### config.mk
export PLATFORM = ihp-sg13g2
export DESIGN_NAME = beat_packer
export DESIGN_NICKNAME = d
export VERILOG_FILES = /design/src/rtl/beat_packer.sv
export SDC_FILE = /design/constraint.sdc
export NUM_CORES = 2
export LEC_CHECK = 0
export BUFFER_PORTS_ARGS = -buffer_cell sg13g2_buf_2
export CORE_MARGIN = 20
export CORE_UTILIZATION = 54
export CTS_CLUSTER_DIAMETER = 120
export DETAILED_ROUTE_END_ITERATION = 8
export HOLD_SLACK_MARGIN = 0.08
export PLACE_DENSITY = 0.84
export SYNTH_ARGS = -nofsm -noshare
export SYNTH_HDL_FRONTEND = slang
export SYNTH_SLANG_ARGS = --single-unit
### constraint.sdc
create_clock -name clk -period 1.99 [get_ports clk]
set_input_delay 0.0995 -clock clk [delete_from_list [all_inputs] [get_ports clk]]
set_output_delay 0.0995 -clock clk [all_outputs]
set_load 0.01 [all_outputs]
### src/rtl/beat_packer.sv
// Reassembles out-of-order 512-bit read beats into 1024-bit words and writes them in ascending word order.
// Optional macro BEAT_PACKER_HALF_SWAP_EN places the half-0 beat in the upper half of each assembled word.
module beat_packer #(
    parameter int SLOTS = 4,
    parameter int TAG_W = 2
) (
    input  logic              clk,
    input  logic              rst,
    input  logic              start,
    input  logic [15:0]       word_count,
    input  logic              beat_valid,
    input  logic [TAG_W-1:0]  beat_tag,
    input  logic              beat_half,
    input  logic [511:0]      beat_data,
    input  logic              wr_finish,
    output logic [1023:0]     data,
    output logic              wrreq,
    output logic              credit,
    output logic [TAG_W-1:0]  credit_tag,
    output logic              done,
    output logic              err
);

    typedef enum logic [1:0] {IDLE, RUN, DONE} state_t;

    state_t             state_q;
    logic [511:0]       lo_q [SLOTS];
    logic [511:0]       hi_q [SLOTS];
    logic [SLOTS-1:0]   vLo_q, vHi_q, vLo_d, vHi_d;
    logic [TAG_W-1:0]   head_q;
    logic [15:0]        emitted_q;
    logic [15:0]        wordCount_q;
    logic [1023:0]      data_q;
    logic               wrreq_q;
    logic               credit_q;
    logic [TAG_W-1:0]   creditTag_q;
    logic               err_q;

    logic               drainEn;
    logic               lastWord;
    logic               beatHit;
    logic               beatDup;
    logic               beatWr;
    logic [1023:0]      headWord;

`ifdef BEAT_PACKER_HALF_SWAP_EN
    assign headWord = {lo_q[head_q], hi_q[head_q]};
`else
    assign headWord = {hi_q[head_q], lo_q[head_q]};
`endif

    // Valid bits are cleared by the drain first, so a beat landing in the slot being drained is kept.
    always_comb begin
        drainEn  = (state_q == RUN) && vLo_q[head_q] && vHi_q[head_q]
                   && (emitted_q < wordCount_q) && !wr_finish;
        lastWord = (emitted_q + 16'd1) == wordCount_q;
        vLo_d    = vLo_q;
        vHi_d    = vHi_q;
        if (drainEn) begin
            vLo_d[head_q] = 1'b0;
            vHi_d[head_q] = 1'b0;
        end
        beatHit = (state_q == RUN) && beat_valid;
        beatDup = beatHit && (beat_half ? vHi_d[beat_tag] : vLo_d[beat_tag]);
        beatWr  = beatHit && !beatDup;
        if (beatWr) begin
            if (beat_half) vHi_d[beat_tag] = 1'b1;
            else           vLo_d[beat_tag] = 1'b1;
        end
    end

    always_ff @(posedge clk) begin
        if (!rst && !start && beatWr) begin
            if (beat_half) hi_q[beat_tag] <= beat_data;
            else           lo_q[beat_tag] <= beat_data;
        end
    end

    always_ff @(posedge clk) begin
        if (rst) begin
            state_q     <= IDLE;
            vLo_q       <= '0;
            vHi_q       <= '0;
            head_q      <= '0;
            emitted_q   <= '0;
            wordCount_q <= '0;
            data_q      <= '0;
            wrreq_q     <= 1'b0;
            credit_q    <= 1'b0;
            creditTag_q <= '0;
            err_q       <= 1'b0;
        end else if (start) begin
            vLo_q       <= '0;
            vHi_q       <= '0;
            head_q      <= '0;
            emitted_q   <= '0;
            err_q       <= 1'b0;
            wordCount_q <= word_count;
            wrreq_q     <= 1'b0;
            credit_q    <= 1'b0;
            state_q     <= (word_count == 16'd0) ? DONE : RUN;
        end else begin
            wrreq_q  <= drainEn;
            credit_q <= drainEn;
            vLo_q    <= vLo_d;
            vHi_q    <= vHi_d;
            if (beatDup) err_q <= 1'b1;
            if (drainEn) begin
                data_q      <= headWord;
                creditTag_q <= head_q;
                head_q      <= head_q + TAG_W'(1);
                emitted_q   <= emitted_q + 16'd1;
            end
            if (state_q == RUN && (wr_finish || (drainEn && lastWord))) state_q <= DONE;
        end
    end

    assign data       = data_q;
    assign wrreq      = wrreq_q;
    assign credit     = credit_q;
    assign credit_tag = creditTag_q;
    assign err        = err_q;
    assign done       = (state_q == DONE);

endmodule
==> flow_metrics.py <==
metrics = {
    "critical_path": {
        "crit_arrival_ps": 2870,
        "cp-end-kind": "flop",
        "path_cells": "nor2b_2 -> buf_1 -> a21oi_2 -> o21ai_1 -> a221oi_1 -> buf_1 -> buf_2 -> nor3_2 -> nor2b_2 -> buf_2 -> buf_8 -> buf_16 -> buf_1 -> buf_16 -> buf_8 -> buf_8 -> buf_2 -> nand2_1 -> a21oi_1",
        "cp_slowest_cell": "a21oi_1",
        "path_class": "flop to flop",
        "path_max_fanout": 8,
        "slowest_delay_ps": 240,
        "worstPathRequired_ps": 2370,
        "critPathLaunchType": "flop",
    },
    "detailed_routing": {
        "routedWlPerCell_um": 50.6,
        "routed_wl_um": 1260000,
        "wl_metal2_um": 605000,
        "metal3_length_um": 497000,
        "drt-initial-drc-count": 19200,
        "first_pass_iters": 5,
        "vias": 176000,
        "wl_metal4_um": 148000,
        "via_per_inst": 7.11,
        "drc": 0,
        "final_antenna_net_count": 0,
    },
    "place": {
        "globalplace.congestion": 0.622,
        "hpwl_um": 706000,
        "port_buffers": 1565,
    },
    "die": {
        "nWellTaps": 0,
        "dieArea_um2": 849000,
        "die_h_um": 922,
        "die_x_um": 922,
        "initial_core_util_pct": 54.3,
        "boundaryPins": 1566,
        "std_cell_rows": 232,
        "core_area_um2": 773000,
    },
    "power": {
        "power_density_nw_per_um2": 473,
        "max-vdd-ir-drop_v": 0.0109,
        "p_leak_nw": 19900,
    },
    "global_routing": {
        "grtUsageTotal_pct": 16.3,
        "first_global_vias": 167000,
        "overflow": 0,
        "antenna_found_initial": 53,
        "grt_max_degree": 17,
        "grt_pass1_wl_um": 1570000,
    },
    "cts": {
        "clkTransAtPathRegs_ps": 30,
        "cts_tree": "built",
        "cts.sinks": 5168,
        "clk_path_buf_depth": 5,
        "cts_made_buffers": 847,
        "htree_levels": 7,
        "insertion_delay_ps": 590,
        "cts-root-buf": "buf_16",
    },
    "logic_synthesis": {
        "ys_seq_elements": 5168,
        "synth_area_leaders": "dfrbpq_1 60%, mux2_1 18%, mux4_1 9.3%",
        "postSynthCellCount": 15300,
        "ys.flop_type": "dfrbpq_1",
        "synth_area_um2": 420000,
        "ys_types": 40,
        "yosysWarnings": 1,
        "seq_area_frac_synth_pct": 60.3,
        "yosys.area.top_type": "dfrbpq_1",
        "yosysTopAreaCellShare_pct": 60.3,
        "syn_avg_cell_area_um2": 27.4,
    },
    "finish": {
        "fin_util_pct": 70.7,
        "fill_cells": 25900,
        "fin_nets": 25300,
        "synthToLayoutAreaGrowth_pct": 30.2,
        "drive_gt1_share_pct": 16.9,
    },
    "sta": {
        "hold_viol_final": 0,
        "drv_fanout": 4,
        "fmaxAchievable_ghz": 0.402,
        "period_share_pct": 125,
        "finClkSkew_ps": 55.1,
        "final-setup-viol-count": 5125,
        "grt_setup_unrepaired": "true",
        "slew_headroom_pct": 80.0,
        "worst_pin_slew_ps": 502,
        "drv_slew": 0,
        "fin_setup_tns_ps": -1464530,
        "timing.final.crit_period_ps": 2490,
        "worst_slack_ps": -500,
        "holdWs_ps": 264,
    },
    "job": {
        "cap_violations": 0,
    },
    "status": {
        "violations": "fanout limit, setup timing",
        "status": "complete, but fails checks",
    },
    "hold_path": {
        "hp-class": "primary input to flop",
    },
}
power breakdown:
group	total, mW	switching [mW]	internal, mW
sequential	150	2.39	147
combinational	10.5	5.53	4.95
clock	98.4	35.4	63.0
flip-flops by register name, summed over array words and instances, names as in the netlist:
register     count
credit           1
credit_tag       2
data          1024
emitted_q       16
err              1
head_q           2
hi_q          2048
lo_q          2048
state_q          2
vHi_q            4
vLo_q            4
wordCount_q     16
kinds of logic (layout without fill, tap and decap cells):
kind of cell / count (synthesis) / after routing / synth area share (%)
buffers and inverters: 1671 / 5937 / 6.18
and+or+nand+nor: 2260 / 2260 / 4.02
muxes: 5121 / 5121 / 27.0
xor gates and xnor gates: 32 / 32 / 0.111
AOI/OAI and AO/OA: 1090 / 1090 / 2.37
other: 1 / 5191 / 0.00173
DFF: 5168 / 5168 / 60.3
synth_stat cells (9+ instances only):
cell type,number
nand4_1,11
inv_1,14
nand3_1,21
buf_16,165
buf_4,197
xnor2_1,20
nor2_1,32
buf_8,371
buf_1,889
nor2b_1,10
nand2b_1,33
nand2_1,2090
dfrbpq_1,5168
xor2_1,12
buf_2,34
a21oi_1,1054
mux4_1,1024
o21ai_1,17
mux2_1,4097
or2_1,9
per-layer routing:
layer	global-route usage [%]	part of all wire [%]	vias up
Metal1	-	-	73600
Metal2	39.7	48	88200
Metal3	24.6	40	14100
Metal4	2.11	12	487
Metal5	0.155	0.48	-
critical path: cells and delay by family, from the launching register on:
family          cells  cell delay (ps)
compound gates      4              550
buf+inv            11             1060
flops               1              190
simple gates        4              490
area by class of cell:
| type | instances | area (um2) | share of cell area, % |
|---|---|---|---|
| antenna | 23 | 125 | 0.0229 |
| clock inverter | 6 | 38.1 | 0.00697 |
| inverter | 15 | 83.5 | 0.0153 |
| timing repair buffer | 5054 | 74200 | 13.6 |
| tie | 5168 | 37500 | 6.86 |
| sequential | 5168 | 253000 | 46.3 |
| multi-input combinational | 8503 | 142000 | 26.0 |
| clock buffer | 862 | 39100 | 7.15 |
what timing repair did:
item | 4_1_cts | 5_1_grt
gates cloned | 0 | 0
hold buffers | 1102 | 3
setup buffers | 111 | 221
pin swaps | 133 | 68
resized for setup | 704 | 753
endpoints found under the hold margin | 4149 | 16
endpoints found under the setup margin | 5129 | 5140
path summary, 6_finish.rpt:
check	cells past startpoint	slack [ps]	startpoint	end
setup / recovery	19	-500	wordCount_q[0]$_SDFFE_PP0P_	data[592]$_SDFFE_PP0P_
hold reg to reg	2	300	data[870]$_SDFFE_PP0P_	data[870]$_SDFFE_PP0P_
hold / removal	3	260	beat_data[125]	lo_q[3][125]$_DFFE_PP_
setup reg to reg	19	-500	wordCount_q[0]$_SDFFE_PP0P_	data[592]$_SDFFE_PP0P_
per-stage QoR:
step,cell area (um2),worst slack (ps),cells,power (mW)
6_report,547000,-500,24800,259
5_1_grt,546000,-683,24800,262
4_1_cts,537000,-355,24600,253
3_5_place_dp,473000,-713,22500,158
3_3_place_gp,472000,-479,22500,157
2_1_floorplan,457000,16.2,20500,155
cell usage in the layout, fill, tap and decap left out, types with 8 or more instances in the layout:
cell,instances
xor2_1,12
buf_4,199
nand4_1,11
nand2_2,235
dlygate4sd3_1,1105
tiehi,5168
buf_16,1266
buf_2,1865
mux2_1,4092
antennanp,23
inv_1,17
buf_8,443
or2_1,9
nand2b_1,32
a21o_1,8
a21oi_2,145
nor2b_1,8
nand3_1,21
mux4_1,1024
buf_1,1038
nor2_1,32
nand2_1,1855
xnor2_1,20
dfrbpq_1,5163
and2_1,8
o21ai_1,17
a21oi_1,910
No activity file was read; power rests on OpenSTA's default activity.
